The PDK used here is IHP SG13G2 with a modified .lib file: the timing, capacitance and power values were changed, while the .lef, .gds and wire RC files are unchanged. All results below are for the modified .lib, and differ from what the original PDK gives.

**src/rtl/spic_arbiter.sv**
```systemverilog
// Round-robin arbiter that feeds instructions from NREQ requesters into a
// pipelined SPI master (one staged + one in-flight slot) and routes results back.

package spic_pkg;
  parameter int INSTR_SIZE   = 32;
  parameter int DWIDTH       = 8;
  parameter int S_ADDR_WIDTH = 8;
endpackage

module spic_arbiter
  import spic_pkg::*;
#(
  parameter int NREQ    = 4,
  parameter int TIMEOUT = 1024
) (
  input  logic                       clk,
  input  logic                       rst_n,
  input  logic [NREQ-1:0]            req_valid,
  input  logic [NREQ*INSTR_SIZE-1:0] req_instr,
  output logic [NREQ-1:0]            req_ready,
  output logic [NREQ-1:0]            rsp_valid,
  output logic [DWIDTH-1:0]          rsp_data,
  output logic                       rsp_write,
  input  logic [1:0]                 cfg_in,
  input  logic                       driver_read,
  input  logic [DWIDTH-1:0]          spi_slv_read_data,
  output logic                       master_en,
  output logic [INSTR_SIZE-1:0]      driver_data,
  output logic [1:0]                 driver_cfg,
  output logic                       timeout_err
);

  localparam int PW   = $clog2(NREQ);
  localparam int WW   = $clog2(TIMEOUT + 1);
  localparam int WBIT = INSTR_SIZE - S_ADDR_WIDTH - 2;

  typedef enum logic {IDLE = 1'b0, RUN = 1'b1} state_e;

  state_e                  state_q, state_d;
  logic                    master_en_q, master_en_d;
  logic [INSTR_SIZE-1:0]   drv_data_q, drv_data_d;
  logic [1:0]              drv_cfg_q, drv_cfg_d;
  logic                    stg_vld_q, stg_vld_d;
  logic [PW-1:0]           stg_own_q, stg_own_d;
  logic                    inf_vld_q, inf_vld_d;
  logic [PW-1:0]           inf_own_q, inf_own_d;
  logic                    inf_wr_q, inf_wr_d;
  logic [PW-1:0]           ptr_q, ptr_d;
  logic [NREQ-1:0]         rsp_valid_q, rsp_valid_d;
  logic [DWIDTH-1:0]       rsp_data_q, rsp_data_d;
  logic                    rsp_write_q, rsp_write_d;
  logic [WW-1:0]           wd_q, wd_d;
  logic                    err_q, err_d;

  logic                    accept, close, grant_ok, gnt_any;
  logic [PW-1:0]           gnt_idx, idx;

  // Handshake: req_ready[i] is a one-hot grant; requester i's instruction is
  // consumed at the rising edge where req_valid[i] && req_ready[i]. The SPI
  // master consumes driver_data at every edge where driver_read && master_en.
  assign accept   = driver_read && (state_q == RUN);
  assign close    = accept && !stg_vld_q;
  assign grant_ok = !close && ((state_q == IDLE) || !stg_vld_q || accept);

  always_comb begin
    gnt_any = 1'b0;
    gnt_idx = ptr_q;
    idx     = '0;
    for (int k = 1; k <= NREQ; k++) begin
      idx = PW'((int'(ptr_q) + k) % NREQ);
      if (!gnt_any && req_valid[idx]) begin
        gnt_any = 1'b1;
        gnt_idx = idx;
      end
    end
    if (!grant_ok) gnt_any = 1'b0;
  end

  assign req_ready = (gnt_any && rst_n) ? (NREQ'(1) << gnt_idx) : '0;

  always_comb begin
    state_d     = state_q;
    drv_data_d  = drv_data_q;
    drv_cfg_d   = drv_cfg_q;
    stg_vld_d   = stg_vld_q;
    stg_own_d   = stg_own_q;
    inf_vld_d   = inf_vld_q;
    inf_own_d   = inf_own_q;
    inf_wr_d    = inf_wr_q;
    ptr_d       = ptr_q;
    rsp_valid_d = '0;
    rsp_data_d  = rsp_data_q;
    rsp_write_d = rsp_write_q;

    if (accept && inf_vld_q) begin
      rsp_valid_d = NREQ'(1) << inf_own_q;
      rsp_write_d = inf_wr_q;
      rsp_data_d  = inf_wr_q ? '0 : spi_slv_read_data;
    end

    if (accept) begin
      if (stg_vld_q) begin
        inf_vld_d = 1'b1;
        inf_own_d = stg_own_q;
        inf_wr_d  = drv_data_q[WBIT];
        stg_vld_d = 1'b0;
      end else begin
        inf_vld_d = 1'b0;
        state_d   = IDLE;
      end
    end

    if (gnt_any) begin
      stg_vld_d  = 1'b1;
      stg_own_d  = gnt_idx;
      drv_data_d = req_instr[int'(gnt_idx)*INSTR_SIZE +: INSTR_SIZE];
      ptr_d      = gnt_idx;
      if (state_q == IDLE) begin
        state_d   = RUN;
        drv_cfg_d = cfg_in;
      end
    end

    master_en_d = (state_d == RUN);

    // Watchdog saturates at TIMEOUT; the error flag is sticky until reset.
    if ((state_q == RUN) && !accept)
      wd_d = (wd_q == WW'(TIMEOUT)) ? wd_q : wd_q + 1'b1;
    else
      wd_d = '0;
    err_d = err_q || (wd_d == WW'(TIMEOUT));
  end

  always_ff @(posedge clk or negedge rst_n) begin
    if (!rst_n) begin
      state_q     <= IDLE;
      master_en_q <= 1'b0;
      drv_data_q  <= '0;
      drv_cfg_q   <= 2'b00;
      stg_vld_q   <= 1'b0;
      stg_own_q   <= '0;
      inf_vld_q   <= 1'b0;
      inf_own_q   <= '0;
      inf_wr_q    <= 1'b0;
      ptr_q       <= PW'(NREQ - 1);
      rsp_valid_q <= '0;
      rsp_data_q  <= '0;
      rsp_write_q <= 1'b0;
      wd_q        <= '0;
      err_q       <= 1'b0;
    end else begin
      state_q     <= state_d;
      master_en_q <= master_en_d;
      drv_data_q  <= drv_data_d;
      drv_cfg_q   <= drv_cfg_d;
      stg_vld_q   <= stg_vld_d;
      stg_own_q   <= stg_own_d;
      inf_vld_q   <= inf_vld_d;
      inf_own_q   <= inf_own_d;
      inf_wr_q    <= inf_wr_d;
      ptr_q       <= ptr_d;
      rsp_valid_q <= rsp_valid_d;
      rsp_data_q  <= rsp_data_d;
      rsp_write_q <= rsp_write_d;
      wd_q        <= wd_d;
      err_q       <= err_d;
    end
  end

  assign master_en   = master_en_q;
  assign driver_data = drv_data_q;
  assign driver_cfg  = drv_cfg_q;
  assign rsp_valid   = rsp_valid_q;
  assign rsp_data    = rsp_data_q;
  assign rsp_write   = rsp_write_q;
  assign timeout_err = err_q;

endmodule

```
**config.mk**
```make
export PLATFORM = ihp-sg13g2
export DESIGN_NAME = spic_arbiter
export DESIGN_NICKNAME = d
export VERILOG_FILES = /design/src/rtl/spic_arbiter.sv
export SDC_FILE = /design/constraint.sdc
export NUM_CORES = 1
export LEC_CHECK = 0
export BUFFER_PORTS_ARGS = -buffer_cell sg13g2_buf_2
export CAP_MARGIN = 20
export CORE_MARGIN = 20
export CORE_UTILIZATION = 52
export CTS_CLUSTER_SIZE = 8
export DETAILED_ROUTE_END_ITERATION = 16
export LIB_FILES = /design/modified/sg13g2_stdcell_typ_1p20V_25C.lib
export PLACE_DENSITY = 0.88
export SLEW_MARGIN = 20
export SYNTH_ARGS = -nofsm -noshare
export SYNTH_HDL_FRONTEND = slang
export SYNTH_SLANG_ARGS = --single-unit
```
**constraint.sdc**
```tcl
create_clock -name clk -period 4.8 [get_ports clk]
set_input_delay 0.96 -clock clk [delete_from_list [all_inputs] [get_ports clk]]
set_output_delay 0.96 -clock clk [all_outputs]
set_load 0.01 [all_outputs]
```
**ihp-sg13g2_excerpts/config.mk**
```make
# Excerpt of ihp-sg13g2/config.mk
# A value set with ?= is a default, which the design's own settings replace.
export DONT_USE_CELLS += \
sg13g2_lgcp_1 \
sg13g2_sighold \
sg13g2_slgcp_1 \
sg13g2_dfrbp_2
export CORE_MARGIN ?= 17.5
export PLACE_DENSITY ?= 0.65
export MIN_ROUTING_LAYER    ?= Metal2
export MAX_ROUTING_LAYER    ?= Metal5
```
**ihp-sg13g2_excerpts/tech.lef**
```lef
# Excerpt of ihp-sg13g2/lef/sg13g2_tech.lef
LAYER Metal2
  TYPE ROUTING ;
  DIRECTION VERTICAL ;
  PITCH 0.48 ;
  WIDTH 0.20 ;
END Metal2
LAYER Metal3
  TYPE ROUTING ;
  DIRECTION HORIZONTAL ;
  PITCH 0.42 ;
  WIDTH 0.20 ;
END Metal3
LAYER Metal4
  TYPE ROUTING ;
  DIRECTION VERTICAL ;
  PITCH 0.48 ;
  WIDTH 0.20 ;
END Metal4
LAYER Metal5
  TYPE ROUTING ;
  DIRECTION HORIZONTAL ;
  PITCH 0.42 ;
  WIDTH 0.20 ;
END Metal5
# Excerpt of ihp-sg13g2/lef/sg13g2_stdcell.lef
SITE CoreSite
  CLASS CORE ;
  SIZE 0.48 BY 3.78 ;
END CoreSite
```
**ihp-sg13g2_excerpts/setRC.tcl**
```tcl
# Excerpt of ihp-sg13g2/setRC.tcl
# Resistance in kohm and capacitance in pF, per um of wire. Final timing uses extracted values instead.
set_layer_rc -layer Metal2 -resistance 2.53519E-03 -capacitance 1.69121E-04
set_layer_rc -layer Metal3 -resistance 1.54329E-03 -capacitance 1.82832E-04
set_layer_rc -layer Metal4 -resistance 6.31424E-04 -capacitance 1.66454E-04
set_layer_rc -layer Metal5 -resistance 6.84051E-04 -capacitance 8.57431E-05
set_wire_rc -signal -resistance 2.07259E-03 -capacitance 1.73072E-04
set_wire_rc -clock -resistance 2.48603E-03 -capacitance 1.44812E-04
```
**ihp-sg13g2_excerpts/modified/cells.lib**
```liberty
/* modified .lib: these are not the original PDK's values */
/* Excerpt of the modified library that the flow read. Cells: for some kinds of gate, the type with
   the most total area after synthesis. Some cells of the worst setup path after synthesis are
   included. Some of that path's arcs have their delay table, with only the index points near the
   path's slews and loads. Of an arc's conditions, only those that set its delay on the path are
   kept. Further tables are examples, with their first few index points only. Everything else is
   left out. */
/* /design/modified/sg13g2_stdcell_typ_1p20V_25C.lib (modified) */
library (sg13g2_stdcell_typ_1p20V_25C) {
  delay_model : table_lookup;
  capacitive_load_unit (1,pf);
  leakage_power_unit : "1pW";
  time_unit : "1ns";
  voltage_unit : "1V";
  nom_voltage : 1.2;
  power_lut_template (POWER_7x7ds1) {
    variable_1 : input_transition_time;
    variable_2 : total_output_net_capacitance;
  }
  lu_table_template (TIMING_DELAY_7x7ds1) {
    variable_1 : input_net_transition;
    variable_2 : total_output_net_capacitance;
  }
  power_lut_template (passive_POWER_7x1ds1) {
    variable_1 : input_transition_time;
  }
  cell (sg13g2_a21oi_1) {
    area : 9.072;
    cell_leakage_power : 50.3699;
    pin (Y) {
      direction : "output";
      function : "!((A1*A2)+B1)";
      timing () {
        related_pin : "B1";
        timing_sense : negative_unate;
        timing_type : combinational;
        when : "(A1 * !A2)";
        cell_fall (TIMING_DELAY_7x7ds1) {
          index_1 ("0.0966, 0.174, 0.3294");
          index_2 ("0.001, 0.0234");
          values ( \
            "0.0471319, 0.12896", \
            "0.0595374, 0.16587", \
            "0.0755031, 0.221229" \
          );
        }
      }
    }
    pin (A1) {
      direction : "input";
      capacitance : 0.00358656;
    }
    pin (A2) {
      direction : "input";
      capacitance : 0.00362889;
    }
    pin (B1) {
      direction : "input";
      capacitance : 0.00342517;
    }
  }
  cell (sg13g2_and2_1) {
    area : 9.072;
    cell_leakage_power : 55.044;
    pin (X) {
      direction : "output";
      function : "(A*B)";
      timing () {
        related_pin : "A";
        timing_sense : positive_unate;
        timing_type : combinational;
        cell_rise (TIMING_DELAY_7x7ds1) {
          index_1 ("0.0186, 0.0966");
          index_2 ("0.001, 0.0234");
          values ( \
            "0.0689494, 0.140485", \
            "0.102427, 0.174975" \
          );
        }
      }
    }
    pin (A) {
      direction : "input";
      capacitance : 0.00266969;
    }
    pin (B) {
      direction : "input";
      capacitance : 0.00266293;
    }
  }
  cell (sg13g2_buf_16) {
    area : 45.36;
    cell_leakage_power : 692.695;
    pin (X) {
      direction : "output";
      function : "A";
    }
    pin (A) {
      direction : "input";
      capacitance : 0.0245519;
    }
  }
  cell (sg13g2_buf_4) {
    area : 14.5152;
    pin (X) {
      direction : "output";
      function : "A";
      timing () {
        related_pin : "A";
        timing_sense : positive_unate;
        timing_type : combinational;
        cell_rise (TIMING_DELAY_7x7ds1) {
          index_1 ("0.0186, 0.0966");
          index_2 ("0.001, 0.0936, 0.156");
          values ( \
            "0.124718, 0.257791, 0.335269", \
            "0.198109, 0.333263, 0.410339" \
          );
        }
      }
    }
    pin (A) {
      direction : "input";
      capacitance : 0.0053311;
    }
  }
  cell (sg13g2_dfrbpq_1) {
    area : 48.9888;
    cell_leakage_power : 275.679;
    pin (Q) {
      direction : "output";
      function : "IQ";
      timing () {
        related_pin : "CLK";
        timing_sense : non_unate;
        timing_type : rising_edge;
        cell_rise (TIMING_DELAY_7x7ds1) {
          index_1 ("0.0186, 0.0966, 0.174");
          index_2 ("0.001, 0.0234, 0.039");
          values ( \
            "0.242284, 0.343412, 0.410552", \
            "0.300519, 0.402538, 0.469858", \
            "0.340306, 0.442138, 0.50944" \
          );
        }
      }
    }
    pin (CLK) {
      direction : "input";
      capacitance : 0.0026312;
      internal_power () {
        rise_power (passive_POWER_7x1ds1) {
          index_1 ("0.0186, 0.0966");
          values ( \
            "0.00883744, 0.0085284" \
          );
        }
      }
    }
    pin (D) {
      direction : "input";
      capacitance : 0.00134864;
    }
    pin (RESET_B) {
      direction : "input";
      capacitance : 0.00483233;
    }
    ff (IQ,IQN) {
      clear : "RESET_B'";
      clocked_on : "CLK";
      next_state : "D";
    }
  }
  cell (sg13g2_inv_1) {
    area : 5.4432;
    cell_leakage_power : 44.1022;
    pin (Y) {
      direction : "output";
      function : "!(A)";
      timing () {
        related_pin : "A";
        timing_sense : negative_unate;
        timing_type : combinational;
        cell_fall (TIMING_DELAY_7x7ds1) {
          index_1 ("0.0966, 0.174, 0.3294");
          index_2 ("0.001, 0.0234, 0.039");
          values ( \
            "0.04524, 0.134349, 0.177249", \
            "0.0574638, 0.17316, 0.223636", \
            "0.0729236, 0.231238, 0.296352" \
          );
        }
      }
    }
    pin (A) {
      direction : "input";
      capacitance : 0.0026954;
    }
  }
  cell (sg13g2_mux4_1) {
    area : 38.1024;
    cell_leakage_power : 218.538;
    pin (X) {
      direction : "output";
      function : "(A0*(!S0*!S1))+(A1*(S0*!S1))+(A2*(!S0*S1))+(A3*(S0*S1))";
      timing () {
        related_pin : "A0";
        timing_sense : positive_unate;
        timing_type : combinational;
        cell_rise (TIMING_DELAY_7x7ds1) {
          index_1 ("0.0186, 0.0966, 0.174");
          index_2 ("0.001, 0.0234");
          values ( \
            "0.211739, 0.33445", \
            "0.262487, 0.385405", \
            "0.304925, 0.429303" \
          );
        }
      }
      internal_power () {
        related_pin : "S1";
        rise_power (POWER_7x7ds1) {
          index_1 ("0.0186, 0.0966, 0.174");
          index_2 ("0.001, 0.0234, 0.039");
          values ( \
            "0.00922122, 0.00959223, 0.0096489", \
            "0.00958504, 0.0100344, 0.0100639", \
            "0.00992226, 0.0102621, 0.0103514" \
          );
        }
      }
    }
    pin (A0) {
      direction : "input";
      capacitance : 0.00333888;
    }
    pin (A1) {
      direction : "input";
      capacitance : 0.00331169;
    }
    pin (A2) {
      direction : "input";
      capacitance : 0.00333726;
    }
    pin (A3) {
      direction : "input";
      capacitance : 0.00341137;
    }
    pin (S0) {
      direction : "input";
      capacitance : 0.00989854;
    }
    pin (S1) {
      direction : "input";
      capacitance : 0.00602166;
    }
  }
  cell (sg13g2_nand2_1) {
    area : 7.2576;
    cell_leakage_power : 34.9356;
    pin (Y) {
      direction : "output";
      function : "!(A*B)";
      timing () {
        related_pin : "A";
        timing_sense : negative_unate;
        timing_type : combinational;
        cell_rise (TIMING_DELAY_7x7ds1) {
          index_1 ("0.0186, 0.0966");
          index_2 ("0.001, 0.0234, 0.039");
          values ( \
            "0.0229452, 0.0877289, 0.131397", \
            "0.0441427, 0.130808, 0.176034" \
          );
        }
      }
      internal_power () {
        related_pin : "B";
        rise_power (POWER_7x7ds1) {
          index_1 ("0.0186, 0.0966");
          index_2 ("0.001, 0.0234, 0.039");
          values ( \
            "0.00159206, 0.00171248, 0.00169234", \
            "0.00146756, 0.00160138, 0.00160562" \
          );
        }
      }
    }
    pin (A) {
      direction : "input";
      capacitance : 0.00300137;
    }
    pin (B) {
      direction : "input";
      capacitance : 0.00309724;
    }
  }
  cell (sg13g2_nor2_1) {
    area : 7.2576;
    cell_leakage_power : 48.9249;
    pin (Y) {
      direction : "output";
      function : "!(A+B)";
    }
    pin (A) {
      direction : "input";
      capacitance : 0.00422655;
    }
    pin (B) {
      direction : "input";
      capacitance : 0.00405749;
    }
  }
  cell (sg13g2_nor3_1) {
    area : 9.072;
    pin (Y) {
      direction : "output";
      function : "!(A+B+C)";
      timing () {
        related_pin : "A";
        timing_sense : negative_unate;
        timing_type : combinational;
        cell_rise (TIMING_DELAY_7x7ds1) {
          index_1 ("0.0186, 0.0966");
          index_2 ("0.001, 0.0234, 0.039");
          values ( \
            "0.122059, 0.438207, 0.655306", \
            "0.162721, 0.481745, 0.699524" \
          );
        }
      }
    }
    pin (A) {
      direction : "input";
      capacitance : 0.00418526;
    }
    pin (B) {
      direction : "input";
      capacitance : 0.00420094;
    }
    pin (C) {
      direction : "input";
      capacitance : 0.00402928;
    }
  }
  cell (sg13g2_o21ai_1) {
    area : 9.072;
    cell_leakage_power : 84.8488;
    pin (Y) {
      direction : "output";
      function : "!((A1+A2)*B1)";
      timing () {
        related_pin : "B1";
        timing_sense : negative_unate;
        timing_type : combinational;
        when : "(!A1 * A2)";
        cell_rise (TIMING_DELAY_7x7ds1) {
          index_1 ("0.0186, 0.0966");
          index_2 ("0.001, 0.0234");
          values ( \
            "0.0264734, 0.104902", \
            "0.0504919, 0.148729" \
          );
        }
      }
    }
    pin (A1) {
      direction : "input";
      capacitance : 0.00337155;
    }
    pin (A2) {
      direction : "input";
      capacitance : 0.0033406;
    }
    pin (B1) {
      direction : "input";
      capacitance : 0.00320963;
    }
  }
  cell (sg13g2_or4_1) {
    area : 14.5152;
    cell_leakage_power : 52.1258;
    pin (X) {
      direction : "output";
      function : "(A+B+C+D)";
      timing () {
        related_pin : "A";
        timing_sense : positive_unate;
        timing_type : combinational;
        cell_rise (TIMING_DELAY_7x7ds1) {
          index_1 ("0.0186, 0.0966, 0.174");
          index_2 ("0.001, 0.0234");
          values ( \
            "0.091868, 0.18658", \
            "0.150457, 0.24496", \
            "0.190943, 0.287126" \
          );
        }
      }
    }
    pin (A) {
      direction : "input";
      capacitance : 0.00297603;
    }
    pin (B) {
      direction : "input";
      capacitance : 0.00287172;
    }
    pin (C) {
      direction : "input";
      capacitance : 0.00283405;
    }
    pin (D) {
      direction : "input";
      capacitance : 0.00273963;
    }
  }
  cell (sg13g2_xor2_1) {
    area : 14.5152;
    cell_leakage_power : 116.435;
    pin (X) {
      direction : "output";
      function : "(A^B)";
      timing () {
        related_pin : "A";
        timing_sense : non_unate;
        timing_type : combinational;
        cell_rise (TIMING_DELAY_7x7ds1) {
          index_1 ("0.0186, 0.0966");
          index_2 ("0.001, 0.0234");
          values ( \
            "0.0610752, 0.198294", \
            "0.0908332, 0.232718" \
          );
        }
      }
    }
    pin (A) {
      direction : "input";
      capacitance : 0.00568782;
    }
    pin (B) {
      direction : "input";
      capacitance : 0.00508425;
    }
  }
}
```
(results with the modified .lib)
# Word-level counts from Yosys, hierarchy flattened
# Index checks and enable logic that the tools add are counted.
[word_totals]
inputBits = 145
output_inout_bits = 53
word_cells = 79
ff_bits = 69
[classes]
n_shift = 3
order_cmp = 4
add_sub_neg = 5
reduce_logical = 21
n_bitwise = 1
eq_ne = 2
muxes = 29
[op_table]
columns = ["cell", "n"]
rows = [
  ["$shiftx A128 B8 Y32", 1],
  ["$eq A11 B11 Y1 const B", 2],
  ["$mux W11", 2],
  ["$mux W1", 16],
  ["$lt A2 B3 Y1 const B", 4],
  ["$add A11 B1 Y11 const B", 1],
  ["$logic_and A1 B1 Y1", 9],
  ["$bmux W1 S2", 4],
  ["$mux W2", 4],
  ["$mux W4", 2],
  ["$mux W8", 1],
  ["$shl A1 B2 Y4 const A", 2],
  ["$logic_not A1 Y1", 6],
  ["$add A2 B1 Y2 const B", 2],
  ["$add A2 B2 Y2 const B", 2],
  ["$reduce_and A2 Y1", 2],
  ["$logic_or A1 B1 Y1", 3],
  ["$reduce_bool A2 Y1", 1],
  ["$not A1 Y1", 1],
]

# Logic depth before layout (Yosys ltp)
[depth]
ltp_word = 16
depth_mapped = 7
mapped_depth_nobuf = 5

# Worst setup path after synthesis
# OpenSTA, ideal clock, no wires.
[synth_path]
path_type = "input -> output"
start = "in req_valid[0]"
end = "out req_ready[2]"
setup_slack_ns = 1.628
arrival_time_ns = 2.212
n_path_buf = 2
cell_stages = 7
path_cell_list = "nor3_1 a21oi_1 o21ai_1 buf_4 buf_2 inv_1 nor3_1"
[synth_between]
elab_chain_len = 15
word_cells_on_any_way = 26
cone_classes = "shift (1); mux (18); reduce/logical (7)"
[synth_lines]
columns = ["item", "line", "rtl"]
rows = [
  ["start, declared", "18", "input logic [NREQ-1:0] req_valid,"],
  ["$bmux W1 S2", "71", "if (!gnt_any && req_valid[idx]) begin"],
  ["$mux W1 (not written as such)", "71", ""],
  ["$mux W1", "71", ""],
  ["$logic_not A1 Y1", "71", ""],
  ["$logic_and A1 B1 Y1", "71", ""],
  ["$mux W1", "71", ""],
  ["$logic_not A1 Y1", "71", ""],
  ["$logic_and A1 B1 Y1", "71", ""],
  ["$mux W1", "71", ""],
  ["$logic_not A1 Y1", "71", ""],
  ["$logic_and A1 B1 Y1", "71", ""],
  ["$mux W1", "71", ""],
  ["$mux W1", "76", "if (!grant_ok) gnt_any = 1'b0;"],
  ["$logic_and A1 B1 Y1", "79", "assign req_ready = (gnt_any && rst_n) ? (NREQ'(1) << gnt_idx) : '0;"],
  ["$mux W4 *", "79", ""],
  ["end, declared", "20", "output logic [NREQ-1:0] req_ready,"],
]
# Mark *: on every way between the ends. The rest lies on a longest branch, timed or not. The select of a mux whose other input is x is not followed.

# Worst setup path after layout
[layout_path]
start = "in req_valid[1]"
end = "out req_ready[1]"
# Same word-level chain as after synthesis.

# Cells and area after synthesis, for the excerpt's cell types
[synth_cells_by_type]
columns = ["cell_type", "n", "area_um2"]
rows = [
  ["dfrbpq_1", 69, 3380.2],
  ["mux4_1", 32, 1219.3],
  ["nand2_1", 21, 152.4],
  ["o21ai_1", 16, 145.2],
  ["buf_16", 3, 136.1],
  ["nor2_1", 18, 130.6],
  ["xor2_1", 7, 101.6],
  ["nor3_1", 9, 81.6],
  ["buf_4", 4, 58.1],
  ["a21oi_1", 6, 54.4],
  ["inv_1", 8, 43.5],
  ["and2_1", 4, 36.3],
  ["or4_1", 1, 14.5],
  ["other types (16)", 88, 1230.1],
  ["total", 286, 6784.0],
]

# Cell delays on the worst setup path before layout
# OpenSTA, ideal clock, no wires.
[synth_path_start]
path_type = "input -> output"
port_arrival_ns = 0.9600
[synth_path_arcs]
columns = ["cell_type", "pins", "edges", "input_slew_ns", "fanout", "load_pF", "arc_delay_ns", "t_out_ns"]
rows = [
  ["nor3_1", "B to Y", "fall to rise", 0.0000, 1, 0.0035, 0.1391, 1.0991],
  ["a21oi_1", "B1 to Y", "rise to fall", 0.1461, 1, 0.0031, 0.0643, 1.1634],
  ["o21ai_1", "B1 to Y", "fall to rise", 0.0549, 1, 0.0056, 0.0555, 1.2189],
  ["buf_4", "A to X", "rise to rise", 0.0962, 9, 0.0515, 0.2714, 1.4903],
  ["buf_2", "A to X", "rise to rise", 0.1212, 10, 0.0511, 0.3150, 1.8053],
  ["inv_1", "A to Y", "rise to fall", 0.1998, 3, 0.0121, 0.1210, 1.9264],
  ["nor3_1", "A to Y", "fall to rise", 0.0873, 1, 0.0100, 0.2859, 2.2123],
]
[synth_capture]
arrival_time_ns = 2.2123
required_ns = 3.8400
setup_slack_ns = 1.6277

(results with the modified .lib)
==> reports/qor.txt <==
Seq/Total Area, Yosys: 49.8%
most common cell in the netlist: dfrbpq_1
number of distinct library cells after synthesis: 29
Power Density: 236 nW/um2
total routed wirelength: 16100 um
setup_tns: 0 ns
Mapped Area: 6780 um2
Slew headroom: 70.1%
RSZ-0062 raised after global routing: false
pin count of the biggest net entering global routing: 17
ys flop type: dfrbpq_1
peak supply drop: 0.00183 V
GRT overflow: 0
syn nets: 431
GRT Util Overall: 9.22%
Top-Level Pins: 198
# DRC: 0
failing checks: fanout limit
antenna-violating nets left: 0
die width: 154 um
fin crit period: 3.49 ns
Metal2 wire length: 9150 um
Nets: 662
Row Count: 29
Post-CTS Setup Inserts: 0
Worst Skew: 0.00588 ns
area delta synth->final: 32.3%
worst-case clock buffer depth: 2
DIE HEIGHT: 154 um
CP Data Arrival Time: 2.53 ns
IO Port Bufs: 197
Final setup viols: 0
PnR worst setup slack: 1.31 ns
final hold viol count: 0
Antenna diodes: 0
Core Util, Final: 71.9%
crit path kind: input port to output pin
# resized after CTS: 0
commonest cells in the netlist: dfrbpq_1, mux2_1, mux4_1, nand2_1, nor2_1
DRT iter0 DRCs: 180
hold_buf cts: 0
Setup crit end kind: output pin
max-cap violations: 0
DR top layer: Metal4
flops & latches, synth: 69
final worst path period share: 72.7%
worst skew pair latency: 0.74 ns
synth top area cells: dfrbpq_1, mux4_1, mux2_1
CP max FO: 6
Pre-antenna DRT Iters: 4
CTS Sinks: 69
Initial Utilization: 54.4%
Clock H-tree levels: 4
initial antenna violation count: 0
via count: 3068
Metal4 wire length: 257 um
Final Slew Violations: 0
R2R Setup Slk: 1.82 ns
DP Worst Slack: 1.12 ns
global placement routability congestion: 0.634
f_max: 287 MHz
wire per inst: 30.7 um
Synthesis Warnings: 1
Detail Placement HPWL: 13600 um
leading area contributor after synthesis: dfrbpq_1
clk root buf: buf_4
Lkg Pwr: 184 nW
top-area cell type share of the netlist area: 49.8%
layout cell share with drive strength beyond 1: 41.4%
cts bufs inserted: 17
cells after synthesis: 286
CTS tree: built
Via density: 5.83
Crit path required time: 3.84 ns
syn_area_per_cell: 23.7 um2
vias in the first global route: 3323
startpoint types: input port
max-fanout violation count: 1
Die ar.: 23800 um2
DR WL Metal3: 6720 um
Clk pin slew, worst setup/hold paths: 0.08 ns
Least-Margin Pin Slew: 0.749 ns
first-pass GRT wire length: 24100 um
status: complete, but fails checks
Tapcells: 0
core footprint: 12500 um2
Hold WC Path Type: flop to flop
[sequential cells by signal (all words and copies together), names as in the netlist]
signal	flops
stg_vld_q	1
master_en	1
wd_q	11
rsp_data	8
rsp_valid	4
stg_own_q	2
driver_data	32
inf_vld_q	1
timeout_err	1
driver_cfg	2
rsp_write	1
ptr_q	2
inf_own_q	2
inf_wr_q	1
[path summary, 6_finish.rpt]
path,start,to,cells after the start
min in group asynchronous,rst_n,wd_q[2],1
max,req_valid[1],req_ready[1],7
min reg2reg,rsp_data[6],rsp_data[6],2
max reg2reg,ptr_q[1],driver_data[7],8
min,rsp_data[6],rsp_data[6],2
max in group asynchronous,rst_n,ptr_q[0],4
[cells by family after synthesis]
logic type      share of synthesized area, %
mux                                     28.9
buf+inv                                 4.92
simple gates                            10.5
flops                                   49.8
xor+xnor                                2.35
compound gates                          3.50
[through the flow]
step | hold slack (ns) | total power, mW | instances | cell area, um2
floorplan | 0.382 | 1.42 | 286 | 6780
global placement | 0.394 | 1.64 | 498 | 8520
detailed placement | 0.400 | 1.66 | 498 | 8520
CTS | 0.432 | 2.14 | 526 | 8970
global route | 0.408 | 2.22 | 526 | 8970
finish | 0.431 | 2.12 | 526 | 8970
[critical path, cell delays in order]
cell and delay [ns]:
buf_2 0.16, nor4_1 0.55, a21oi_1 0.27, nand2_1 0.13, nand2b_1 0.12, nor2_1 0.09, buf_2 0.24
[cell usage in the layout (no fill, tap or decap)]
cell	synthesis	routed
buf_8	1	16
mux2_1	41	41
buf_1	5	28
nand2b_1	11	11
nand3b_1	1	1
a22oi_1	1	1
nand2_1	21	21
and2_1	4	4
nor3_1	9	9
a21oi_1	6	6
or2_1	1	1
mux4_1	32	32
or4_1	1	1
o21ai_1	16	16
a21o_1	1	1
dfrbpq_1	69	69
inv_1	8	19
a221oi_1	1	1
buf_4	4	1
and4_1	2	2
and3_1	1	1
xor2_1	7	7
nor4_1	2	2
xnor2_1	4	4
nor2_1	18	18
nor2b_1	4	4
nand3_1	8	8
buf_2	4	201
[layout make-up]
type,count,area (um2)
Clock buffer,17,392
Clock inverter,11,59.9
Fill cell,533,3500
Inverter,8,43.5
Multi-Input combinational cell,192,3070
Sequential cell,69,3380
Timing Repair Buffer,229,2030
[report_power, final]
group / internal [mW] / switching (mW) / total, mW
Sequential: 0.813 / 0.0832 / 0.897
Clock: 0.304 / 0.176 / 0.480
Combinational: 0.476 / 0.269 / 0.745
[routing by layer]
| metal | global-route usage, % | vias up |
|---|---|---|
| Metal5 | 0 | - |
| Metal1 | - | 1603 |
| Metal2 | 24.3 | 1400 |
| Metal4 | 0 | 0 |
| Metal3 | 13.8 | 65 |
Power figures use the tool's default switching activity.
